The PDK used here is IHP SG13G2 with a modified .lib file: the timing, capacitance and power values were changed, while the .lef, .gds and wire RC files are unchanged. All results below are for the modified .lib, and differ from what the original PDK gives.

$ cat config.mk
export PLATFORM = ihp-sg13g2
export DESIGN_NAME = pts_program_loader_flat
export DESIGN_NICKNAME = d
export VERILOG_FILES = /design/src/rtl/pts_program_loader_if.sv /design/src/rtl/pts_program_loader.sv /design/src/flat_wrapper.sv
export SDC_FILE = /design/constraint.sdc
export NUM_CORES = 1
export LEC_CHECK = 0
export BUFFER_PORTS_ARGS = -buffer_cell sg13g2_buf_2
export CORE_MARGIN = 24
export CORE_UTILIZATION = 54
export CTS_CLUSTER_SIZE = 5
export DETAILED_ROUTE_END_ITERATION = 10
export GPL_ROUTABILITY_DRIVEN = 0
export LIB_FILES = /design/modified/sg13g2_stdcell_typ_1p20V_25C.lib
export PLACE_DENSITY = 0.87
export SLEW_MARGIN = 15
export SYNTH_ARGS = -nofsm -noshare
export SYNTH_HDL_FRONTEND = slang
export SYNTH_SLANG_ARGS = --single-unit
$ cat constraint.sdc
create_clock -name iClk -period 1.59 [get_ports iClk]
set_input_delay 0.0795 -clock iClk [delete_from_list [all_inputs] [get_ports iClk]]
set_output_delay 0.0795 -clock iClk [all_outputs]
set_load 0.05 [all_outputs]
$ cat src/rtl/pts_program_loader_if.sv
// Host byte link and PTS controller programming bus, bundled for the program loader.
interface pts_program_loader_if;
    logic [7:0]  iRxData;
    logic        iRxValid;
    logic        oRxReady;
    logic        oSET_INDEX_FLAG;
    logic [7:0]  oSET_INDEX;
    logic        oSET_CODE_FLAG;
    logic [31:0] oSET_CODE;
    logic        oBusy;
    logic        oDone;
    logic        oError;
    logic [1:0]  oErrCode;
    logic [7:0]  oFrameCount;

    modport master (
        output iRxData, iRxValid,
        input  oRxReady, oSET_INDEX_FLAG, oSET_INDEX, oSET_CODE_FLAG, oSET_CODE,
               oBusy, oDone, oError, oErrCode, oFrameCount
    );

    modport slave (
        input  iRxData, iRxValid,
        output oRxReady, oSET_INDEX_FLAG, oSET_INDEX, oSET_CODE_FLAG, oSET_CODE,
               oBusy, oDone, oError, oErrCode, oFrameCount
    );
endinterface

$ cat src/rtl/pts_program_loader.sv
// Parses framed host commands and drives the PTS controller index/code strobes
// with programmable setup, pulse and hold timing.
module pts_program_loader #(
    parameter int unsigned MAX_PULSE   = 8,
    parameter int unsigned SETUP_CYC   = 2,
    parameter int unsigned PULSE_CYC   = 2,
    parameter int unsigned HOLD_CYC    = 2,
    parameter int unsigned TIMEOUT_CYC = 50000
) (
    input  logic                 iClk,
    input  logic                 iRst,
    pts_program_loader_if.slave  bus
);
    localparam int unsigned CNT_W = 8;
    localparam int unsigned TO_W  = 16;
    localparam logic [7:0] SYNC      = 8'hA5;
    localparam logic [7:0] CMD_WRITE = 8'h01;
    localparam logic [7:0] CMD_SEL   = 8'h02;

    typedef enum logic [3:0] {
        IDLE, RECV, CHECK, IDX_SETUP, IDX_PULSE, IDX_HOLD,
        CODE_SETUP, CODE_PULSE, CODE_HOLD, DONE
    } state_t;

    state_t            state;
    logic [2:0]        byte_cnt;
    logic [TO_W-1:0]   idle_cnt;
    logic [CNT_W-1:0]  tcnt;
    logic [55:0]       frame_sr;   // CMD, IDX, C3..C0, CHK once seven bytes are in

    logic       accept_c;
    logic [7:0] cmd_c;
    logic [7:0] idx_c;
    logic       chk_ok_c;
    logic       cmd_ok_c;
    logic       idx_ok_c;

    assign accept_c = bus.iRxValid && bus.oRxReady;
    assign cmd_c    = frame_sr[55:48];
    assign idx_c    = frame_sr[47:40];
    assign chk_ok_c = (frame_sr[55:48] ^ frame_sr[47:40] ^ frame_sr[39:32] ^ frame_sr[31:24]
                     ^ frame_sr[23:16] ^ frame_sr[15:8] ^ frame_sr[7:0]) == 8'h00;
    assign cmd_ok_c = (cmd_c == CMD_WRITE) || (cmd_c == CMD_SEL);
    assign idx_ok_c = 32'(idx_c) < MAX_PULSE;

    always_ff @(posedge iClk) begin
        if (iRst) begin
            state               <= IDLE;
            byte_cnt            <= 3'd0;
            idle_cnt            <= '0;
            tcnt                <= '0;
            frame_sr            <= '0;
            bus.oRxReady        <= 1'b0;
            bus.oSET_INDEX_FLAG <= 1'b0;
            bus.oSET_INDEX      <= 8'h00;
            bus.oSET_CODE_FLAG  <= 1'b0;
            bus.oSET_CODE       <= 32'h0;
            bus.oBusy           <= 1'b0;
            bus.oDone           <= 1'b0;
            bus.oError          <= 1'b0;
            bus.oErrCode        <= 2'd0;
            bus.oFrameCount     <= 8'h00;
        end else begin
            bus.oDone  <= 1'b0;
            bus.oError <= 1'b0;
            case (state)
                IDLE: begin
                    bus.oRxReady <= 1'b1;
                    if (accept_c && bus.iRxData == SYNC) begin
                        state     <= RECV;
                        bus.oBusy <= 1'b1;
                        byte_cnt  <= 3'd0;
                        idle_cnt  <= '0;
                    end
                end
                RECV: begin
                    if (accept_c) begin
                        frame_sr <= {frame_sr[47:0], bus.iRxData};
                        idle_cnt <= '0;
                        if (byte_cnt == 3'd6) begin
                            state        <= CHECK;
                            bus.oRxReady <= 1'b0;
                        end else begin
                            byte_cnt <= byte_cnt + 3'd1;
                        end
                    end else if (idle_cnt == TO_W'(TIMEOUT_CYC - 1)) begin
                        state        <= IDLE;
                        bus.oBusy    <= 1'b0;
                        bus.oError   <= 1'b1;
                        bus.oErrCode <= 2'd0;
                    end else begin
                        idle_cnt <= idle_cnt + TO_W'(1);
                    end
                end
                CHECK: begin
                    if (!chk_ok_c || !cmd_ok_c || !idx_ok_c) begin
                        state        <= IDLE;
                        bus.oRxReady <= 1'b1;
                        bus.oBusy    <= 1'b0;
                        bus.oError   <= 1'b1;
                        bus.oErrCode <= !chk_ok_c ? 2'd1 : (!cmd_ok_c ? 2'd2 : 2'd3);
                    end else begin
                        state          <= IDX_SETUP;
                        tcnt           <= CNT_W'(SETUP_CYC - 1);
                        bus.oSET_INDEX <= idx_c;
                        if (cmd_c == CMD_WRITE) bus.oSET_CODE <= frame_sr[39:8];
                    end
                end
                IDX_SETUP: begin
                    if (tcnt == '0) begin
                        state               <= IDX_PULSE;
                        tcnt                <= CNT_W'(PULSE_CYC - 1);
                        bus.oSET_INDEX_FLAG <= 1'b1;
                    end else tcnt <= tcnt - CNT_W'(1);
                end
                IDX_PULSE: begin
                    if (tcnt == '0) begin
                        state               <= IDX_HOLD;
                        tcnt                <= CNT_W'(HOLD_CYC - 1);
                        bus.oSET_INDEX_FLAG <= 1'b0;
                    end else tcnt <= tcnt - CNT_W'(1);
                end
                IDX_HOLD: begin
                    if (tcnt != '0) begin
                        tcnt <= tcnt - CNT_W'(1);
                    end else if (cmd_c == CMD_WRITE) begin
                        state <= CODE_SETUP;
                        tcnt  <= CNT_W'(SETUP_CYC - 1);
                    end else begin
                        state           <= DONE;
                        bus.oDone       <= 1'b1;
                        bus.oFrameCount <= bus.oFrameCount + 8'd1;
                        bus.oRxReady    <= 1'b1;
                        bus.oBusy       <= 1'b0;
                    end
                end
                CODE_SETUP: begin
                    if (tcnt == '0) begin
                        state              <= CODE_PULSE;
                        tcnt               <= CNT_W'(PULSE_CYC - 1);
                        bus.oSET_CODE_FLAG <= 1'b1;
                    end else tcnt <= tcnt - CNT_W'(1);
                end
                CODE_PULSE: begin
                    if (tcnt == '0) begin
                        state              <= CODE_HOLD;
                        tcnt               <= CNT_W'(HOLD_CYC - 1);
                        bus.oSET_CODE_FLAG <= 1'b0;
                    end else tcnt <= tcnt - CNT_W'(1);
                end
                CODE_HOLD: begin
                    if (tcnt == '0) begin
                        state           <= DONE;
                        bus.oDone       <= 1'b1;
                        bus.oFrameCount <= bus.oFrameCount + 8'd1;
                        bus.oRxReady    <= 1'b1;
                        bus.oBusy       <= 1'b0;
                    end else tcnt <= tcnt - CNT_W'(1);
                end
                DONE: begin
                    // A SYNC arriving back-to-back with completion starts the next frame.
                    if (accept_c && bus.iRxData == SYNC) begin
                        state     <= RECV;
                        bus.oBusy <= 1'b1;
                        byte_cnt  <= 3'd0;
                        idle_cnt  <= '0;
                    end else begin
                        state <= IDLE;
                    end
                end
                default: state <= IDLE;
            endcase
        end
    end
endmodule

$ cat src/flat_wrapper.sv
// flat-port wrapper written by rule: the top's interface ports become plain ports
module pts_program_loader_flat 
#(
    parameter int unsigned MAX_PULSE   = 8,
    parameter int unsigned SETUP_CYC   = 2,
    parameter int unsigned PULSE_CYC   = 2,
    parameter int unsigned HOLD_CYC    = 2,
    parameter int unsigned TIMEOUT_CYC = 50000
)
  (iClk, iRst, bus_iRxData, bus_iRxValid, bus_oRxReady, bus_oSET_INDEX_FLAG, bus_oSET_INDEX, bus_oSET_CODE_FLAG, bus_oSET_CODE, bus_oBusy, bus_oDone, bus_oError, bus_oErrCode, bus_oFrameCount);
  pts_program_loader_if bus_i ();
  input  logic iClk;
  input  logic iRst;
  input wire logic [$bits(bus_i.iRxData)-1:0] bus_iRxData;
  input wire logic [$bits(bus_i.iRxValid)-1:0] bus_iRxValid;
  output wire logic [$bits(bus_i.oRxReady)-1:0] bus_oRxReady;
  output wire logic [$bits(bus_i.oSET_INDEX_FLAG)-1:0] bus_oSET_INDEX_FLAG;
  output wire logic [$bits(bus_i.oSET_INDEX)-1:0] bus_oSET_INDEX;
  output wire logic [$bits(bus_i.oSET_CODE_FLAG)-1:0] bus_oSET_CODE_FLAG;
  output wire logic [$bits(bus_i.oSET_CODE)-1:0] bus_oSET_CODE;
  output wire logic [$bits(bus_i.oBusy)-1:0] bus_oBusy;
  output wire logic [$bits(bus_i.oDone)-1:0] bus_oDone;
  output wire logic [$bits(bus_i.oError)-1:0] bus_oError;
  output wire logic [$bits(bus_i.oErrCode)-1:0] bus_oErrCode;
  output wire logic [$bits(bus_i.oFrameCount)-1:0] bus_oFrameCount;
  assign bus_i.iRxData = bus_iRxData;
  assign bus_i.iRxValid = bus_iRxValid;
  assign bus_oRxReady = bus_i.oRxReady;
  assign bus_oSET_INDEX_FLAG = bus_i.oSET_INDEX_FLAG;
  assign bus_oSET_INDEX = bus_i.oSET_INDEX;
  assign bus_oSET_CODE_FLAG = bus_i.oSET_CODE_FLAG;
  assign bus_oSET_CODE = bus_i.oSET_CODE;
  assign bus_oBusy = bus_i.oBusy;
  assign bus_oDone = bus_i.oDone;
  assign bus_oError = bus_i.oError;
  assign bus_oErrCode = bus_i.oErrCode;
  assign bus_oFrameCount = bus_i.oFrameCount;
  pts_program_loader #(.MAX_PULSE(MAX_PULSE), .SETUP_CYC(SETUP_CYC), .PULSE_CYC(PULSE_CYC), .HOLD_CYC(HOLD_CYC), .TIMEOUT_CYC(TIMEOUT_CYC)) u_core (.iClk(iClk), .iRst(iRst), .bus(bus_i));
endmodule
$ cat ihp-sg13g2_excerpts/config.mk
# Excerpt of ihp-sg13g2/config.mk
# The design's config.mk overrides what is set with ?=.
export DONT_USE_CELLS += \
sg13g2_lgcp_1 \
sg13g2_sighold \
sg13g2_slgcp_1 \
sg13g2_dfrbp_2
export MIN_ROUTING_LAYER    ?= Metal2
export MAX_ROUTING_LAYER    ?= Metal5
$ cat ihp-sg13g2_excerpts/tech.lef
# Excerpt of ihp-sg13g2/lef/sg13g2_tech.lef
LAYER Metal2
  TYPE ROUTING ;
  DIRECTION VERTICAL ;
  PITCH 0.48 ;
  WIDTH 0.20 ;
END Metal2
LAYER Metal3
  TYPE ROUTING ;
  DIRECTION HORIZONTAL ;
  PITCH 0.42 ;
  WIDTH 0.20 ;
END Metal3
LAYER Metal4
  TYPE ROUTING ;
  DIRECTION VERTICAL ;
  PITCH 0.48 ;
  WIDTH 0.20 ;
END Metal4
LAYER Metal5
  TYPE ROUTING ;
  DIRECTION HORIZONTAL ;
  PITCH 0.42 ;
  WIDTH 0.20 ;
END Metal5
# Excerpt of ihp-sg13g2/lef/sg13g2_stdcell.lef
SITE CoreSite
  CLASS CORE ;
  SIZE 0.48 BY 3.78 ;
END CoreSite
$ cat ihp-sg13g2_excerpts/setRC.tcl
# Excerpt of ihp-sg13g2/setRC.tcl
# Resistance in kohm and capacitance in pF, per um of wire. Final timing uses extracted values instead.
set_layer_rc -layer Metal2 -resistance 2.53519E-03 -capacitance 1.69121E-04
set_layer_rc -layer Metal3 -resistance 1.54329E-03 -capacitance 1.82832E-04
set_layer_rc -layer Metal4 -resistance 6.31424E-04 -capacitance 1.66454E-04
set_layer_rc -layer Metal5 -resistance 6.84051E-04 -capacitance 8.57431E-05
set_wire_rc -signal -resistance 2.07259E-03 -capacitance 1.73072E-04
set_wire_rc -clock -resistance 2.48603E-03 -capacitance 1.44812E-04
$ cat ihp-sg13g2_excerpts/modified/cells.lib
/* modified .lib: these are not the original PDK's values */
/* Excerpt of the modified library that the flow read. It holds, for a selection of cell families,
   the type with the most total area after synthesis of the first run. Some cells of the worst setup
   path after layout of the first run are included. Delay tables are given for some arcs of that
   path, cut to the rows and columns near its slews and loads. Where several tables fit an arc's
   edges, the slowest sets its delay; tables that set no delay on this path are left out. Further
   tables are examples, with their first few index points only. Other cells, attributes and tables
   are omitted. */
/* /design/modified/sg13g2_stdcell_typ_1p20V_25C.lib (modified) */
library (sg13g2_stdcell_typ_1p20V_25C) {
  delay_model : table_lookup;
  capacitive_load_unit (1,pf);
  leakage_power_unit : "1pW";
  time_unit : "1ns";
  voltage_unit : "1V";
  input_threshold_pct_fall : 50;
  input_threshold_pct_rise : 50;
  nom_voltage : 1.2;
  output_threshold_pct_fall : 50;
  output_threshold_pct_rise : 50;
  slew_lower_threshold_pct_fall : 20;
  slew_lower_threshold_pct_rise : 20;
  slew_upper_threshold_pct_fall : 80;
  slew_upper_threshold_pct_rise : 80;
  power_lut_template (POWER_7x7ds1) {
    variable_1 : input_transition_time;
    variable_2 : total_output_net_capacitance;
  }
  lu_table_template (TIMING_DELAY_7x7ds1) {
    variable_1 : input_net_transition;
    variable_2 : total_output_net_capacitance;
  }
  power_lut_template (passive_POWER_7x1ds1) {
    variable_1 : input_transition_time;
  }
  cell (sg13g2_a21oi_1) {
    area : 9.072;
    cell_leakage_power : 46.9356;
    pin (Y) {
      direction : "output";
      function : "!((A1*A2)+B1)";
      max_capacitance : 0.3;
      timing () {
        related_pin : "A1";
        timing_sense : negative_unate;
        timing_type : combinational;
        cell_rise (TIMING_DELAY_7x7ds1) {
          index_1 ("0.0186, 0.0966, 0.174");
          index_2 ("0.001, 0.0234, 0.039");
          values ( \
            "0.0342444, 0.130453, 0.196177", \
            "0.0530329, 0.154148, 0.220182", \
            "0.0633177, 0.17407, 0.240944" \
          );
        }
      }
      internal_power () {
        related_pin : "B1";
        rise_power (POWER_7x7ds1) {
          index_1 ("0.0186, 0.0966, 0.174");
          index_2 ("0.001, 0.0234, 0.039");
          values ( \
            "0.00211659, 0.00253889, 0.00249994", \
            "0.00206049, 0.00230401, 0.00234934", \
            "0.00220583, 0.00223176, 0.00228792" \
          );
        }
      }
    }
    pin (A1) {
      direction : "input";
      capacitance : 0.00424963;
      rise_capacitance : 0.00421015;
      fall_capacitance : 0.00428911;
    }
    pin (A2) {
      direction : "input";
      capacitance : 0.00429978;
      rise_capacitance : 0.00436511;
      fall_capacitance : 0.00423446;
    }
    pin (B1) {
      direction : "input";
      capacitance : 0.00405839;
      rise_capacitance : 0.00415781;
      fall_capacitance : 0.00395898;
    }
  }
  cell (sg13g2_and2_1) {
    area : 9.072;
    cell_leakage_power : 57.7962;
    pin (X) {
      direction : "output";
      function : "(A*B)";
      max_capacitance : 0.3;
      timing () {
        related_pin : "A";
        timing_sense : positive_unate;
        timing_type : combinational;
        cell_rise (TIMING_DELAY_7x7ds1) {
          index_1 ("0.0186, 0.0966");
          index_2 ("0.001, 0.0234");
          values ( \
            "0.0490601, 0.0999607", \
            "0.0728805, 0.124501" \
          );
        }
      }
    }
    pin (A) {
      direction : "input";
      capacitance : 0.00386469;
      rise_capacitance : 0.00386744;
      fall_capacitance : 0.00386192;
    }
    pin (B) {
      direction : "input";
      capacitance : 0.0038549;
      rise_capacitance : 0.00393604;
      fall_capacitance : 0.00377376;
    }
  }
  cell (sg13g2_buf_1) {
    area : 7.2576;
    cell_leakage_power : 87.1504;
    pin (X) {
      direction : "output";
      function : "A";
      max_capacitance : 0.3;
      timing () {
        related_pin : "A";
        timing_sense : positive_unate;
        timing_type : combinational;
        cell_fall (TIMING_DELAY_7x7ds1) {
          index_1 ("0.0186, 0.0966");
          index_2 ("0.001, 0.0234, 0.039");
          values ( \
            "0.0353079, 0.072287, 0.0956586", \
            "0.0572725, 0.0952311, 0.118647" \
          );
        }
      }
    }
    pin (A) {
      direction : "input";
      capacitance : 0.00346299;
      rise_capacitance : 0.00350788;
      fall_capacitance : 0.0034181;
    }
  }
  cell (sg13g2_dfrbpq_1) {
    area : 48.9888;
    cell_leakage_power : 209.312;
    pin (Q) {
      direction : "output";
      function : "IQ";
      max_capacitance : 0.3;
      timing () {
        related_pin : "CLK";
        timing_sense : non_unate;
        timing_type : rising_edge;
        cell_rise (TIMING_DELAY_7x7ds1) {
          index_1 ("0.0186, 0.0966");
          index_2 ("0.001, 0.0234, 0.039, 0.0648");
          values ( \
            "0.118797, 0.168383, 0.201303, 0.255924", \
            "0.147351, 0.197374, 0.230382, 0.284731" \
          );
        }
      }
    }
    pin (CLK) {
      direction : "input";
      capacitance : 0.00373907;
      rise_capacitance : 0.00400862;
      fall_capacitance : 0.00342459;
      internal_power () {
        rise_power (passive_POWER_7x1ds1) {
          index_1 ("0.0186, 0.0966, 0.174");
          values ( \
            "0.0118201, 0.0114067, 0.011435" \
          );
        }
      }
    }
    pin (D) {
      direction : "input";
      capacitance : 0.00191649;
      rise_capacitance : 0.00190287;
      fall_capacitance : 0.00193012;
    }
    pin (RESET_B) {
      direction : "input";
      capacitance : 0.00686699;
      rise_capacitance : 0.0068804;
      fall_capacitance : 0.00685581;
    }
    ff (IQ,IQN) {
      clear : "RESET_B'";
      clocked_on : "CLK";
      next_state : "D";
    }
  }
  cell (sg13g2_inv_1) {
    area : 5.4432;
    cell_leakage_power : 37.1719;
    pin (Y) {
      direction : "output";
      function : "!(A)";
      max_capacitance : 0.3;
      timing () {
        related_pin : "A";
        timing_sense : negative_unate;
        timing_type : combinational;
        cell_rise (TIMING_DELAY_7x7ds1) {
          index_1 ("0.0186, 0.0966");
          index_2 ("0.001, 0.0234, 0.039");
          values ( \
            "0.01748, 0.0721624, 0.108916", \
            "0.0338584, 0.108272, 0.146491" \
          );
        }
      }
    }
    pin (A) {
      direction : "input";
      capacitance : 0.00447322;
      rise_capacitance : 0.00455395;
      fall_capacitance : 0.00439251;
    }
  }
  cell (sg13g2_mux2_1) {
    area : 18.144;
    cell_leakage_power : 88.682;
    pin (X) {
      direction : "output";
      function : "(!S*A0)+(S*A1)";
      max_capacitance : 0.3;
      timing () {
        related_pin : "S";
        timing_sense : negative_unate;
        timing_type : combinational;
        when : "(A0 * !A1)";
        cell_fall (TIMING_DELAY_7x7ds1) {
          index_1 ("0.0186, 0.0966, 0.174");
          index_2 ("0.001, 0.0234");
          values ( \
            "0.145537, 0.214918", \
            "0.180592, 0.249897", \
            "0.202929, 0.272111" \
          );
        }
      }
    }
    pin (A0) {
      direction : "input";
      capacitance : 0.00300299;
      rise_capacitance : 0.00304885;
      fall_capacitance : 0.00295713;
    }
    pin (A1) {
      direction : "input";
      capacitance : 0.00311538;
      rise_capacitance : 0.00316105;
      fall_capacitance : 0.00306971;
    }
    pin (S) {
      direction : "input";
      capacitance : 0.00545433;
      rise_capacitance : 0.00550432;
      fall_capacitance : 0.00540435;
    }
  }
  cell (sg13g2_nand2_1) {
    area : 7.2576;
    cell_leakage_power : 34.9356;
    pin (Y) {
      direction : "output";
      function : "!(A*B)";
      max_capacitance : 0.3;
      internal_power () {
        related_pin : "B";
        rise_power (POWER_7x7ds1) {
          index_1 ("0.0186, 0.0966");
          index_2 ("0.001, 0.0234");
          values ( \
            "0.00191815, 0.00206323", \
            "0.00176814, 0.00192937" \
          );
        }
      }
    }
    pin (A) {
      direction : "input";
      capacitance : 0.00386715;
      rise_capacitance : 0.00392304;
      fall_capacitance : 0.00381125;
    }
    pin (B) {
      direction : "input";
      capacitance : 0.00399068;
      rise_capacitance : 0.00414868;
      fall_capacitance : 0.00383267;
    }
  }
  cell (sg13g2_nand4_1) {
    area : 10.8864;
    pin (Y) {
      direction : "output";
      function : "!(A*B*C*D)";
      max_capacitance : 0.3;
      timing () {
        related_pin : "C";
        timing_sense : negative_unate;
        timing_type : combinational;
        cell_fall (TIMING_DELAY_7x7ds1) {
          index_1 ("0.0186, 0.0966, 0.174");
          index_2 ("0.001, 0.0234");
          values ( \
            "0.0673112, 0.218547", \
            "0.089114, 0.244037", \
            "0.104349, 0.266195" \
          );
        }
      }
    }
    pin (A) {
      direction : "input";
      capacitance : 0.00384718;
      rise_capacitance : 0.00388931;
      fall_capacitance : 0.00380504;
    }
    pin (B) {
      direction : "input";
      capacitance : 0.00403386;
      rise_capacitance : 0.00416335;
      fall_capacitance : 0.00390434;
    }
    pin (C) {
      direction : "input";
      capacitance : 0.00405895;
      rise_capacitance : 0.00420548;
      fall_capacitance : 0.00391242;
    }
    pin (D) {
      direction : "input";
      capacitance : 0.00401912;
      rise_capacitance : 0.0041825;
      fall_capacitance : 0.00385574;
    }
  }
  cell (sg13g2_nor2_2) {
    area : 10.8864;
    pin (Y) {
      direction : "output";
      function : "!(A+B)";
      max_capacitance : 0.3;
      timing () {
        related_pin : "B";
        timing_sense : negative_unate;
        timing_type : combinational;
        cell_rise (TIMING_DELAY_7x7ds1) {
          index_1 ("0.0186, 0.0966");
          index_2 ("0.001, 0.0234");
          values ( \
            "0.0316821, 0.101304", \
            "0.0526166, 0.135907" \
          );
        }
      }
    }
    pin (A) {
      direction : "input";
      capacitance : 0.00789252;
      rise_capacitance : 0.00783034;
      fall_capacitance : 0.00795469;
    }
    pin (B) {
      direction : "input";
      capacitance : 0.00762188;
      rise_capacitance : 0.00782152;
      fall_capacitance : 0.00742221;
    }
  }
  cell (sg13g2_nor2b_1) {
    area : 9.072;
    cell_leakage_power : 56.0109;
    pin (Y) {
      direction : "output";
      function : "!(A+!B_N)";
      max_capacitance : 0.3;
    }
    pin (A) {
      direction : "input";
      capacitance : 0.00397593;
      rise_capacitance : 0.00407644;
      fall_capacitance : 0.00387543;
    }
    pin (B_N) {
      direction : "input";
      capacitance : 0.00308166;
      rise_capacitance : 0.00312274;
      fall_capacitance : 0.00304061;
    }
  }
  cell (sg13g2_o21ai_1) {
    area : 9.072;
    cell_leakage_power : 84.8488;
    pin (Y) {
      direction : "output";
      function : "!((A1+A2)*B1)";
      max_capacitance : 0.3;
      timing () {
        related_pin : "A1";
        timing_sense : negative_unate;
        timing_type : combinational;
        cell_rise (TIMING_DELAY_7x7ds1) {
          index_1 ("0.0186, 0.0966, 0.174");
          index_2 ("0.001, 0.0234");
          values ( \
            "0.0782046, 0.261644", \
            "0.111558, 0.299557", \
            "0.133244, 0.332005" \
          );
        }
      }
    }
    pin (A1) {
      direction : "input";
      capacitance : 0.0034727;
      rise_capacitance : 0.00356811;
      fall_capacitance : 0.00337729;
    }
    pin (A2) {
      direction : "input";
      capacitance : 0.00344082;
      rise_capacitance : 0.00363337;
      fall_capacitance : 0.00324827;
    }
    pin (B1) {
      direction : "input";
      capacitance : 0.00330592;
      rise_capacitance : 0.00339861;
      fall_capacitance : 0.00321323;
    }
  }
  cell (sg13g2_or3_1) {
    area : 12.7008;
    cell_leakage_power : 93.8807;
    pin (X) {
      direction : "output";
      function : "(A+B+C)";
      max_capacitance : 0.3;
      timing () {
        related_pin : "A";
        timing_sense : positive_unate;
        timing_type : combinational;
        cell_rise (TIMING_DELAY_7x7ds1) {
          index_1 ("0.0186, 0.0966, 0.174");
          index_2 ("0.001, 0.0234, 0.039");
          values ( \
            "0.0723032, 0.148061, 0.197016", \
            "0.118095, 0.194294, 0.243205", \
            "0.149228, 0.22665, 0.275518" \
          );
        }
      }
    }
    pin (A) {
      direction : "input";
      capacitance : 0.00347627;
      rise_capacitance : 0.00349045;
      fall_capacitance : 0.0034621;
    }
    pin (B) {
      direction : "input";
      capacitance : 0.00338702;
      rise_capacitance : 0.00343627;
      fall_capacitance : 0.00333778;
    }
    pin (C) {
      direction : "input";
      capacitance : 0.00322013;
      rise_capacitance : 0.00334918;
      fall_capacitance : 0.00309109;
    }
  }
  cell (sg13g2_tiehi) {
    area : 7.2576;
    cell_leakage_power : 34.8397;
    pin (L_HI) {
      direction : "output";
      function : "1";
    }
  }
  cell (sg13g2_xnor2_1) {
    area : 14.5152;
    cell_leakage_power : 138.285;
    pin (Y) {
      direction : "output";
      function : "!(A^B)";
      max_capacitance : 0.3;
      timing () {
        related_pin : "A";
        timing_sense : non_unate;
        timing_type : combinational;
        cell_rise (TIMING_DELAY_7x7ds1) {
          index_1 ("0.0186, 0.0966, 0.174, 0.3294");
          index_2 ("0.001, 0.0234");
          values ( \
            "0.0451488, 0.154724", \
            "0.0680084, 0.181424", \
            "0.0822092, 0.204485", \
            "0.10116, 0.245275" \
          );
        }
      }
    }
    pin (A) {
      direction : "input";
      capacitance : 0.00567801;
      rise_capacitance : 0.00571153;
      fall_capacitance : 0.00564449;
    }
    pin (B) {
      direction : "input";
      capacitance : 0.00513919;
      rise_capacitance : 0.00516071;
      fall_capacitance : 0.00511768;
    }
  }
}
# results with the modified .lib
# Word-level counts from Yosys, hierarchy flattened
# Index checks and enable logic that the tools add are counted.
word_totals:
  reg_bits: 143
  input_bits: 11
  out_inout_bits: 56
  wordCells: 160
op_classes:
  addsub: 4
  order_cmp: 1
  eq_ne: 35
  muxes: 63
  n_bitwise: 7
  n_reduce_logical: 35
ops:
  columns: ["op", "n"]
  rows:
  - ["$mux W8", 8]
  - ["$mux W16", 3]
  - ["$xor A8 B8 Y8", 6]
  - ["$mux W4", 11]
  - ["$pmux W4 S10", 1]
  - ["$pmux W16 S2", 1]
  - ["$pmux W8 S4", 1]
  - ["$ne A2 B1 Y1 const B", 11]
  - ["$mux W1", 21]
  - ["$add A16 B1 Y16 const B", 1]
  - ["$eq A16 B16 Y1 const B", 1]
  - ["$eq A4 B3 Y1 const B", 4]
  - ["$logic_not A8 Y1", 2]
  - ["$pmux W8 S2", 1]
  - ["$reduce_and A4 Y1", 4]
  - ["$ne A2 B2 Y1 const B", 6]
  - ["$reduce_and A3 Y1", 4]
  - ["$mux W2", 5]
  - ["$pmux W1 S5", 2]
  - ["$reduce_bool A2 Y1", 5]
  - ["$reduce_bool A5 Y1", 2]
  - ["$mux W3", 3]
  - ["$reduce_and A9 Y1", 1]
  - ["$add A8 B1 Y8 const B", 1]
  - ["28 further kinds", 40]

# Longest topological paths before layout
# Gate-level depths: netlist of the first run.
logic_depth:
  depth_word: 12
  depth_mapped: 9
  depth_no_buf: 7

# Worst setup path after synthesis of the first run
# Ideal clock, no wire load.
synth_path:
  path_kind: "flip-flop to flip-flop"
  startpoint: "reg u_core.frame_sr[53]"
  endpoint: "reg u_core.bus.oSET_CODE[10] (netlist name)"
  setup_time_ns: 0.093
  arrival_ns: 1.407
  required_time_ns: 1.497
  setup_slack_ns: 0.089
  path_stages_with_launch: 9
  path_buffers: 1
  period_less_slack_ns: 1.501
  path_cell_list: "dfrbpq_1 nor4_2 nand3_1 or3_2 inv_2 nand4_1 nor2_2 buf_8 mux2_1"
synth_between:
  elab_chain_len: 12
  elab_cells_between_ends: 16
  classes_between: "eq/ne: 2; bitwise: 7; reduce/logical: 7"
synth_lines:
  columns: ["item", "line_no", "source"]
  rows:
  - ["from (decl)", "pts_program_loader.sv:29", "logic [55:0] frame_sr;"]
  - ["from (signal assigned)", "pts_program_loader.sv:78", "frame_sr <= {frame_sr[47:0], bus.iRxData};"]
  - ["$xor A8 B8 Y8 (3 in series)", "pts_program_loader.sv:41", "assign chk_ok_c = (frame_sr[55:48] ^ frame_sr[47:40] ^ frame_sr[39:32] ^ frame_sr[31:24]"]
  - ["$xor A8 B8 Y8 (3 in series)", "pts_program_loader.sv:42", "^ frame_sr[23:16] ^ frame_sr[15:8] ^ frame_sr[7:0]) == 8'h00;"]
  - ["$logic_not A8 Y1", "pts_program_loader.sv:41", null]
  - ["$logic_not A1 Y1", "pts_program_loader.sv:96", "if (!chk_ok_c || !cmd_ok_c || !idx_ok_c) begin"]
  - ["$logic_or A1 B1 Y1 (2 in series)", "pts_program_loader.sv:96", null]
  - ["$not A1 Y1 (no source line)", null, null]
  - ["$reduce_and A3 Y1 (no source line) *", null, null]
# Mark *: on every way between the ends. The rest lies on a longest branch, timed or not.
# A chain may end at the register's enable or synchronous reset.

# Worst setup path after layout of the first run
layout_path:
  startpoint: "reg u_core.frame_sr[37]"
  endpoint: "reg u_core.bus.oSET_CODE[4] (netlist name)"
layout_between:
  elab_chain_len: 11
layout_lines:
  columns: ["item", "line_no"]
  rows:
  - ["$xor A8 B8 Y8 (2 in series)", "pts_program_loader.sv:41"]
  - ["$xor A8 B8 Y8 (3 in series)", "pts_program_loader.sv:42"]
  - ["$logic_not A8 Y1", "pts_program_loader.sv:41"]
  - ["$logic_not A1 Y1", "pts_program_loader.sv:96"]
  - ["$logic_or A1 B1 Y1 (2 in series)", "pts_program_loader.sv:96"]
  - ["$not A1 Y1 (no source line)", null]
  - ["$reduce_and A3 Y1 (no source line)", null]
# Every way passes these cells.

# Use of the excerpt's cells after synthesis of the first run
synth_cell_usage:
  columns: ["lib_cell", "n", "area_um2"]
  rows:
  - ["dfrbpq_1", 143, 7005.4]
  - ["nand2_1", 142, 1030.6]
  - ["a21oi_1", 80, 725.8]
  - ["nor2b_1", 76, 689.5]
  - ["mux2_1", 35, 635.0]
  - ["xnor2_1", 39, 566.1]
  - ["buf_1", 43, 312.1]
  - ["o21ai_1", 24, 217.7]
  - ["nand4_1", 15, 163.3]
  - ["and2_1", 14, 127.0]
  - ["inv_1", 19, 103.4]
  - ["or3_1", 5, 63.5]
  - ["nor2_2", 1, 10.9]
  - ["tiehi", 1, 7.3]
  - ["other types (20)", 174, 1883.2]
  - ["all cells", 811, 13540.7]

# Slew, load and delay along the final worst setup path of the first run
# Loads are pin plus wire capacitance. Wire resistance can move a delay away from a plain table lookup.
layout_launch:
  path_kind: "flip-flop to flip-flop"
  launch_clk_at_ns: 0.2802
layout_arcs:
  columns: ["lib_cell", "pins", "edges", "wire_delay_in_ns", "in_slew_ns", "load_pF", "cell_delay_ns"]
  rows:
  - ["dfrbpq_1", "CLK->Q", "rise->rise", 0.0000, 0.0178, 0.0274, 0.1764]
  - ["xor2_1", "A->X", "rise->rise", 0.0002, 0.0888, 0.0124, 0.1433]
  - ["xnor2_1", "A->Y", "rise->rise", 0.0002, 0.1064, 0.0141, 0.1369]
  - ["xnor2_1", "A->Y", "rise->fall", 0.0002, 0.1213, 0.0139, 0.1203]
  - ["nor4_2", "D->Y", "fall->rise", 0.0003, 0.0866, 0.0086, 0.1326]
  - ["buf_1", "A->X", "rise->rise", 0.0001, 0.1388, 0.0204, 0.1018]
  - ["nand4_1", "C->Y", "rise->fall", 0.0004, 0.0616, 0.0041, 0.1008]
  - ["buf_1", "A->X", "fall->fall", 0.0000, 0.0910, 0.0146, 0.0786]
  - ["nor2_2", "B->Y", "fall->rise", 0.0001, 0.0367, 0.0155, 0.0835]
  - ["buf_8", "A->X", "rise->rise", 0.0002, 0.1080, 0.0608, 0.0799]
  - ["buf_8", "A->X", "rise->rise", 0.0031, 0.0307, 0.0683, 0.0585]
  - ["buf_8", "A->X", "rise->rise", 0.0013, 0.0309, 0.0500, 0.0541]
  - ["mux2_1", "S->X", "rise->fall", 0.0006, 0.0249, 0.0058, 0.1632]
layout_path_end:
  arrival_ns: 1.7167
  required_time_ns: 1.7762
  setup_slack_ns: 0.0595

# results with the modified .lib
==> flow_summary.json, run 1 <==
{
  "status": "complete, but fails checks",
  "violations": "fanout limit",
  "numPortBuffers": 66,
  "cap_violations": 0,
  "placed_area_um2": 15500,
  "crit_top_cell": "buf_8",
  "clock_skew_ns": 0.00533,
  "hold_depth": 3,
  "cp.required_ns": 1.78,
  "finalHoldViolCount": 0,
  "start_kind": "flop",
  "synth_common_cells": "dfrbpq_1, nand2_1, a21oi_1, nor2b_1, nor2_1",
  "cts_tree": "done",
  "num_tap_cells": 0,
  "synth_ff_type": "dfrbpq_1",
  "htree_levels": 5,
  "rsz0062_at_grt": "false",
  "wl_metal4_mm": 2.00,
  "via_per_inst": 5.85,
  "seq_power_share_pct": 47.5,
  "min_to": "u_core.bus.oBusy",
  "io_pins": 67,
  "cpMaxStageDelayCell": "dfrbpq_1",
  "synth_top_area_share_pct": 51.7,
  "fp.dieW_um": 206,
  "intPower_mw": 8.65,
  "hold_start": "iRst",
  "fin_nets": 1141,
  "pwr-share-comb_pct": 13.1,
  "hold_class": "in -> reg",
  "reg2reg_depth": 12,
  "vdd_ir_drop_max_mv": 13.3,
  "path_clk_slew_ns": 0.02,
  "grt_max_degree": 17,
  "endpoint_kind": "flop",
  "pwr-share-clk_pct": 39.3,
  "ff2ff_setup_slack_ns": 0.06,
  "setup_violations": 0,
  "yosys_register_bits": 143,
  "grt_remaining_overflow": 0,
  "crit_type": "reg -> reg",
  "p_switching_mw": 2.93,
  "cpPeakStageDelay_ns": 0.18,
  "drv_fanout": 1,
  "setup_tns_ns": 0,
  "die_area_um2": 42600,
  "power.density_nw_per_um2": 667,
  "crit_fanout": 8,
  "clk_path_buf_depth": 3,
  "first_pass_iters": 4,
  "synth.most_common_cell": "dfrbpq_1",
  "tightest_slew_ns": 0.301,
  "synth.avg_cell_area_um2": 16.7,
  "synthToLayoutAreaGrowth_pct": 28.2,
  "fin_cells": 1143,
  "cts.sinks": 143,
  "fin_area_um2": 17400,
  "drc": 0,
  "diodes": 0,
  "utilization_pct": 70.9,
  "dpl.hpwl_mm": 19.9,
  "wl_metal2_mm": 15.4,
  "wl_metal3_mm": 11.6,
  "vias": 6682,
  "grt_pass1_vias": 6693,
  "postRouteAntennaNets": 0,
  "yosysUniqueCellTypes": 34,
  "grtUsageTotal_pct": 9.17,
  "core.rowCount": 41,
  "slew_headroom_pct": 88.0,
  "die_h_um": 206,
  "fmax_mhz": 653,
  "cp_top_family": "XOR/XNOR gates",
  "wl_per_cell_um": 25.3,
  "fin_crit_ns": 1.53,
  "final.period_utilization_pct": 96.3,
  "crit_buf_inv": 5,
  "cts_buffers": 49,
  "synth_seq_area_share_pct": 51.7,
  "root_buffer": "buf_8",
  "fp.coreArea_um2": 24500,
  "antenna_found_initial": 0,
  "synth_top_area_cell": "dfrbpq_1",
  "r2r-start": "u_core.frame_sr[37]",
  "synthCells": 811,
  "mappedNetlistArea_um2": 13500,
  "leakagePower_nw": 333,
  "critPathArrivalTime_ns": 1.72,
  "crit_chain": "xor2_1 > xnor2_1 > xnor2_1 > nor4_2 > buf_1 > nand4_1 > buf_1 > nor2_2 > buf_8 > buf_8 > buf_8 > mux2_1",
  "drive_gt1_share_pct": 13.2,
  "grt_first_pass_wirelength_mm": 45.2,
  "place_inst": 1069,
  "p_sw_share_pct": 25.3,
  "initial_core_util_pct": 55.3,
  "finalMaxSlewViolations": 0,
  "synth.area.top_cells": "dfrbpq_1, nand2_1, a21oi_1",
  "yosysWarningCount": 1,
  "drtIter0Drc": 454,
  "clkLatencyLatePin_ns": 0.28,
  "wl_mm": 29.0,
  "rr_endpoint": "u_core.bus.oSET_CODE[4]"
}
[power by group through the flow]
stage | logic (mW) | clock network, mW | registers [mW]
final | 1.52 | 4.55 | 5.50
after global routing | 1.66 | 4.74 | 5.51
after CTS | 1.47 | 4.55 | 5.50
after detailed placement | 1.42 | 0 | 5.53
after global placement | 1.40 | 0 | 5.52
after floorplan | 1.05 | 0 | 5.54
[cells in the final DEF (no fill, tap or decap)]
cell type	n
dfrbpq_1	143
tiehi	143
nand2_1	142
buf_1	90
buf_2	88
a21oi_1	80
nor2b_1	75
nor2_1	45
xnor2_1	39
buf_8	36
mux2_1	35
xor2_1	30
nand3_1	25
o21ai_1	24
inv_1	19
buf_16	16
nand4_1	15
and2_1	14
nor3_1	12
nand2b_1	9
dlygate4sd3_1	9
a21o_1	8
a221oi_1	6
or2_1	5
nor4_1	5
nor4_2	5
or3_1	5
a22oi_1	5
nand3b_1	3
and4_1	2
and3_1	2
nor3_2	2
or4_1	2
or3_2	1
inv_2	1
nor2b_2	1
nor2_2	1
[registers in the layout, indices dropped and copies added (netlist names)]
| signal | flops |
|---|---|
| u_core.frame_sr | 56 |
| u_core.bus.oSET_CODE | 32 |
| u_core.idle_cnt | 16 |
| u_core.bus.oFrameCount | 8 |
| u_core.bus.oSET_INDEX | 8 |
| u_core.tcnt | 8 |
| u_core.state | 4 |
| u_core.byte_cnt | 3 |
| u_core.bus.oErrCode | 2 |
| u_core.bus.oBusy | 1 |
| u_core.bus.oDone | 1 |
| u_core.bus.oError | 1 |
| u_core.bus.oRxReady | 1 |
| u_core.bus.oSET_CODE_FLAG | 1 |
| u_core.bus.oSET_INDEX_FLAG | 1 |
[what timing repair did]
| action | CTS | global route |
|---|---|---|
| setup endpoints to repair | 0 | 42 |
| gates resized for setup | 0 | 5 |
| setup buffers | 0 | 1 |
| hold endpoints to repair | 10 | 0 |
| hold buffers | 9 | 0 |
[per-stage QoR]
step | power [mW] | setup WS [ns] | hold slack (ns)
after floorplan | 6.58 | 0.0891 | 0.164
after global placement | 6.92 | 0.0889 | 0.203
after detailed placement | 6.94 | 0.0340 | 0.204
after CTS | 11.5 | 0.0113 | 0.161
after global routing | 11.9 | 0.0000111 | 0.176
final | 11.6 | 0.0595 | 0.173
[worst reg2reg max path, stage by stage (launching register included)]
cell	delay, ns
dfrbpq_1	0.18
xor2_1	0.14
xnor2_1	0.14
xnor2_1	0.12
nor4_2	0.13
buf_1	0.10
nand4_1	0.10
buf_1	0.08
nor2_2	0.08
buf_8	0.08
buf_8	0.06
buf_8	0.06
mux2_1	0.16
[cells by family (layout without fill, tap and decap cells)]
family / count (synthesis) / count (layout) / share of synthesized area (%)
buffers and inverters: 69 / 259 / 3.85
AND/OR/NAND/NOR: 371 / 371 / 23.5
AO/OA/AOI/OAI: 123 / 123 / 8.76
other: 1 / 143 / 0.0536
flip-flops: 143 / 143 / 51.7
multiplexers: 35 / 35 / 4.69
XOR/XNOR: 69 / 69 / 7.40
[worst max path at each step]
stage / cells past startpoint / to / slack, ns / startpoint
floorplan: 8 / u_core.bus.oSET_CODE[10] / 0.09 / u_core.frame_sr[53]
global placement: 9 / u_core.bus.oSET_CODE[24] / 0.09 / u_core.frame_sr[38]
detailed placement: 9 / u_core.bus.oSET_CODE[27] / 0.03 / u_core.frame_sr[11]
CTS: 9 / u_core.bus.oSET_CODE[26] / 0.01 / u_core.frame_sr[11]
global route: 12 / u_core.bus.oSET_CODE[4] / 0.00001 / u_core.frame_sr[37]
finish: 12 / u_core.bus.oSET_CODE[4] / 0.06 / u_core.frame_sr[37]
[layout make-up]
| cell class | instances | area (µm²) |
|---|---|---|
| multi-input cells | 598 | 6030 |
| clock buffers | 64 | 1640 |
| fillers | 1075 | 7110 |
| flip-flops and latches | 143 | 7010 |
| inverters | 20 | 111 |
| tie cells | 143 | 1040 |
| repair buffers | 175 | 1530 |
[routing by layer]
layer / track usage, % / share of wire (%)
Metal2: 24.7 / 53
Metal3: 12.9 / 40
Metal4: 0.428 / 6.9
Metal5: 0 / 0.12
Note: power is estimated with default switching activity, not from simulation.
==> run 2, diff against run 1 <==
--- a/config.mk
+++ b/config.mk
@@ -6,7 +6,7 @@
 export NUM_CORES = 1
 export LEC_CHECK = 0
 export BUFFER_PORTS_ARGS = -buffer_cell sg13g2_buf_2
-export CORE_MARGIN = 24
+export CORE_MARGIN = 20
 export CORE_UTILIZATION = 54
 export CTS_CLUSTER_SIZE = 5
 export DETAILED_ROUTE_END_ITERATION = 10
# results with the modified .lib
==> flow_summary.json, run 2 (same netlist as run 1, synthesis figures left out) <==
{
  "final.period_utilization_pct": 97.3,
  "num_tap_cells": 0,
  "numPortBuffers": 66,
  "largest_reg_flops": 56,
  "die_area_um2": 39300,
  "crit_type": "reg -> reg",
  "clk_path_buf_depth": 3,
  "diodes": 0,
  "violations": "fanout limit",
  "crit_chain": "nor4_2 > buf_2 > nand3_1 > or3_2 > inv_2 > nand4_1 > nor2_2 > buf_8 > buf_1 > mux2_1",
  "fp.coreArea_um2": 24500,
  "first_pass_iters": 4,
  "grt_max_degree": 17,
  "wl_metal2_mm": 13.9,
  "fin_nets": 1134,
  "setup_violations": 0,
  "initial_core_util_pct": 55.3,
  "grt_remaining_overflow": 0,
  "grtUsageTotal_pct": 9.10,
  "grt_pass1_vias": 6443,
  "cap_violations": 0,
  "cp_top_family": "simple AND/OR/NAND/NOR gates",
  "start_kind": "flop",
  "htree_levels": 5,
  "reg_top3": "u_core.frame_sr x56, u_core.bus.oSET_CODE x32, u_core.idle_cnt x16",
  "cts_buffers": 49,
  "cts_tree": "done",
  "power.density_nw_per_um2": 664,
  "wl_per_cell_um": 23.4,
  "critPathArrivalTime_ns": 1.75,
  "io_pins": 67,
  "regMostFlops": "u_core.frame_sr",
  "drive_gt1_share_pct": 13.9,
  "core.rowCount": 41,
  "grt_first_pass_wirelength_mm": 41.6,
  "nFillCells": 1061,
  "clock_skew_ns": 0.0238,
  "crit_fanout": 5,
  "via_per_inst": 5.69,
  "leakagePower_nw": 338,
  "vias": 6467,
  "drc": 0,
  "path_clk_slew_ns": 0.02,
  "finalMaxSlewViolations": 0,
  "tightest_slew_ns": 0.354,
  "antenna_found_initial": 0,
  "cpMaxStageDelayCell": "or3_2",
  "cts.sinks": 143,
  "finalHoldViolCount": 0,
  "clkLatencyLatePin_ns": 0.30,
  "postRouteAntennaNets": 0,
  "drtIter0Drc": 369,
  "final_cell_mix": "tiehi, nand2_1, dfrbpq_1",
  "placed_area_um2": 15400,
  "cpPeakStageDelay_ns": 0.23,
  "fmax_mhz": 647,
  "dpl.hpwl_mm": 19.2,
  "wl_metal3_mm": 11.1,
  "root_buffer": "buf_8",
  "slew_headroom_pct": 85.9,
  "wl_metal4_mm": 1.57,
  "vdd_ir_drop_max_mv": 10.9,
  "die_h_um": 198,
  "synthToLayoutAreaGrowth_pct": 27.7,
  "drv_fanout": 1,
  "fp.dieW_um": 198,
  "hold_class": "in -> reg",
  "fin_crit_ns": 1.55,
  "fin_area_um2": 17300,
  "rsz0062_at_grt": "true",
  "setup_tns_ns": 0,
  "status": "complete, but fails checks",
  "wl_mm": 26.5,
  "crit_buf_inv": 4,
  "endpoint_kind": "flop",
  "cp.required_ns": 1.79,
  "final_common_cell": "tiehi"
}
==> run 2: cell types whose count changed in the layout (fill, tap and decap cells not counted) <==
cell,before,now
buf_1,90,82
dfrbpq_1,143,137
dfrbpq_2,0,6
buf_2,88,91
buf_8,36,34
nor2_1,45,44
nor2_2,1,2
nor2b_1,75,76
nor2b_2,1,0
==> run 2: final timing paths <==
kind / from / to / slack [ns] / cells past startpoint
worst max register to register: u_core.frame_sr[54] / u_core.bus.oSET_CODE[30] / 0.04 / 10
worst max-delay path: u_core.frame_sr[54] / u_core.bus.oSET_CODE[30] / 0.04 / 10
worst min-delay path: bus_iRxValid / u_core.idle_cnt[12] / 0.19 / 4
worst min register to register: u_core.bus.oSET_INDEX[7] / u_core.bus.oSET_INDEX[7] / 0.21 / 1
==> run 2: report_power, final <==
| group | switching [mW] | internal (mW) |
|---|---|---|
| sequential | 0.0889 | 5.41 |
| combinational | 1.07 | 0.411 |
| clock | 1.69 | 2.82 |
==> run 2: layout make-up <==
| type | count | area [µm²] | area share (%) |
|---|---|---|---|
| Tie cell | 143 | 1040 | 6.00 |
| Clock buffer | 64 | 1640 | 9.48 |
| Multi-Input combinational cell | 598 | 6030 | 34.9 |
| Sequential cell | 143 | 7020 | 40.6 |
| Timing Repair Buffer | 168 | 1460 | 8.41 |
| Inverter | 20 | 111 | 0.640 |
==> run 2: tightest hold or removal path, stage by stage <==
cell      delay [ns]
buf_2           0.04
nand3_1         0.10
nand3b_1        0.15
nor2_1          0.07
==> run 2: stage by stage <==
stage | instances | utilization (%) | setup WS, ns | power [mW] | hold slack, ns
after CTS | 1130 | 70.3 | 0.0507 | 11.5 | 0.183
after global placement | 1056 | 62.9 | 0.0588 | 6.88 | 0.203
final | 1136 | 70.7 | 0.0432 | 11.5 | 0.193
after detailed placement | 1056 | 62.9 | -0.0170 | 6.91 | 0.204
after floorplan | 953 | - | 0.0891 | 6.58 | 0.164
after global routing | 1136 | 70.7 | 0.00500 | 11.8 | 0.141
==> run 2: timing repair <==
| action | CTS | global route |
|---|---|---|
| resized for setup | 2 | 10 |
| setup endpoints to repair | 7 | 40 |
| setup buffers | 1 | 6 |
| endpoints found under the hold margin | 9 | 0 |
| hold buffers | 9 | 0 |
| pin swaps | 2 | 15 |
==> run 2: routing by layer <==
layer	vias to the layer above	global-route usage, %	part of all wire [%]
Metal1	3317	-	-
Metal2	2897	23.7	52
Metal3	253	13.7	42
Metal4	0	0.216	5.9
Metal5	-	0	0
==> run 3, diff against run 2 <==
--- a/config.mk
+++ b/config.mk
@@ -7,12 +7,12 @@
 export LEC_CHECK = 0
 export BUFFER_PORTS_ARGS = -buffer_cell sg13g2_buf_2
 export CORE_MARGIN = 20
-export CORE_UTILIZATION = 54
+export CORE_UTILIZATION = 25
 export CTS_CLUSTER_SIZE = 5
 export DETAILED_ROUTE_END_ITERATION = 10
 export GPL_ROUTABILITY_DRIVEN = 0
 export LIB_FILES = /design/modified/sg13g2_stdcell_typ_1p20V_25C.lib
-export PLACE_DENSITY = 0.87
+export PLACE_DENSITY = 0.51
 export SLEW_MARGIN = 15
 export SYNTH_ARGS = -nofsm -noshare
 export SYNTH_HDL_FRONTEND = slang
# results with the modified .lib
==> flow_summary.json, run 3 (same netlist as run 1, synthesis figures left out) <==
{
  "violations": "fanout limit",
  "start_kind": "flop",
  "cts_buffers": 49,
  "nFillCells": 3506,
  "dpl.hpwl_mm": 21.4,
  "grtUsageTotal_pct": 5.04,
  "antenna_found_initial": 0,
  "largest_reg_flops": 56,
  "wl_per_cell_um": 24.2,
  "grt_remaining_overflow": 0,
  "synthToLayoutAreaGrowth_pct": 28.4,
  "fmax_mhz": 687,
  "cap_violations": 0,
  "fp.dieW_um": 273,
  "r2r-start": "u_core.frame_sr[6]",
  "grt_first_pass_wirelength_mm": 43.4,
  "utilization_pct": 33.0,
  "final_cell_mix": "dfrbpq_1, tiehi, nand2_1",
  "wl_mm": 27.7,
  "cp.required_ns": 1.78,
  "num_tap_cells": 0,
  "fp.coreArea_um2": 52700,
  "clk_path_buf_depth": 3,
  "crit_path_end": "u_core.bus.oSET_CODE[21]",
  "grt_pass1_vias": 6425,
  "numPortBuffers": 66,
  "hold_class": "in -> reg",
  "endpoint_kind": "flop",
  "final.period_utilization_pct": 91.5,
  "first_pass_iters": 4,
  "fin_crit_ns": 1.45,
  "cts_tree": "done",
  "vias": 6050,
  "initial_core_util_pct": 25.7,
  "vdd_ir_drop_max_mv": 27.4,
  "htree_levels": 5,
  "clkLatencyLatePin_ns": 0.29,
  "cts.sinks": 143,
  "finalMaxSlewViolations": 0,
  "drtIter0Drc": 230,
  "postRouteAntennaNets": 0,
  "slew_headroom_pct": 89.2,
  "clock_skew_ns": 0.0128,
  "cp-startpoint": "u_core.frame_sr[6]",
  "rr_endpoint": "u_core.bus.oSET_CODE[21]",
  "fin_nets": 1143,
  "crit_fanout": 8,
  "status": "complete, but fails checks",
  "drv_fanout": 1,
  "ff2ff_setup_slack_ns": 0.14,
  "tightest_slew_ns": 0.272,
  "leakagePower_nw": 1360,
  "drc": 0,
  "finalHoldViolCount": 0,
  "diodes": 0,
  "critPathArrivalTime_ns": 1.64,
  "die_area_um2": 74400,
  "path_clk_slew_ns": 0.02,
  "grt_max_degree": 17,
  "rsz0062_at_grt": "false",
  "via_per_inst": 5.28,
  "crit_type": "reg -> reg",
  "power.density_nw_per_um2": 666,
  "setup_violations": 0,
  "setup_tns_ns": 0,
  "root_buffer": "buf_8",
  "die_h_um": 273,
  "reg2reg_depth": 11,
  "regMostFlops": "u_core.frame_sr",
  "reg_top3": "u_core.frame_sr x56, u_core.bus.oSET_CODE x32, u_core.idle_cnt x16",
  "drive_gt1_share_pct": 13.3,
  "core.rowCount": 60,
  "io_pins": 67
}
==> run 3: worst max-delay path, cell delays in order (launching register included) <==
cell,delay (ns)
dfrbpq_1,0.19
xor2_1,0.12
xnor2_1,0.09
xnor2_1,0.11
nor4_2,0.18
buf_1,0.09
nand4_1,0.10
buf_1,0.08
nor2_2,0.08
buf_8,0.08
buf_4,0.08
mux2_1,0.16
==> run 3: worst min-delay path by stage <==
| stage | endpoint | cells past startpoint | slack, ns | start |
|---|---|---|---|---|
| 2_1_floorplan | u_core.frame_sr[0] | 2 | 0.16 | bus_iRxData[0] |
| 3_3_place_gp | u_core.bus.oSET_INDEX[4] | 1 | 0.20 | u_core.bus.oSET_INDEX[4] |
| 3_5_place_dp | u_core.bus.oSET_INDEX[5] | 1 | 0.21 | u_core.bus.oSET_INDEX[5] |
| 4_1_cts | u_core.state[3] | 3 | 0.18 | iRst |
| 5_1_grt | u_core.frame_sr[6] | 4 | 0.19 | bus_iRxData[6] |
| 6_report | u_core.state[3] | 3 | 0.19 | iRst |
==> run 3: final cells by class <==
type	count	area, µm²	area share [%]
Clock buffer	64	1640	9.44
Inverter	20	111	0.637
Multi-Input combinational cell	598	6030	34.7
Sequential cell	143	7010	40.3
Tie cell	143	1040	5.97
Timing Repair Buffer	177	1560	8.96
==> run 3: where the power goes <==
part	switching (mW)	total [mW]	internal, mW
logic	1.06	1.50	0.438
registers	0.0918	5.50	5.41
clock network	1.75	4.57	2.82
total	2.91	11.6	8.67
==> run 3: timing repair <==
action                     in CTS  in global routing
resized for setup               0                  2
hold endpoints to repair       10                  0
hold buffers                    9                  0
setup endpoints to repair       0                 44
setup buffers                   0                  5
==> run 3: per-layer routing <==
layer | track usage [%] | wire (µm) | vias up | part of all wire [%]
Metal5 | 0 | 0 | - | 0
Metal4 | 0 | 338 | 0 | 1.2
Metal3 | 8.17 | 12400 | 52 | 45
Metal2 | 12.4 | 15000 | 2676 | 54
Metal1 | - | - | 3322 | -
==> run 3: metrics by stage <==
step | cells | setup WS [ns] | hold slack, ns | power (mW) | area [µm²]
after global routing | 1145 | 0.00800 | 0.188 | 12.0 | 17400
after global placement | 1067 | 0.0990 | 0.203 | 6.99 | 15500
final | 1145 | 0.135 | 0.190 | 11.6 | 17400
after CTS | 1140 | 0.0192 | 0.182 | 11.6 | 17300
after detailed placement | 1067 | 0.0672 | 0.205 | 6.98 | 15500
after floorplan | 953 | 0.0891 | 0.164 | 6.58 | 14600
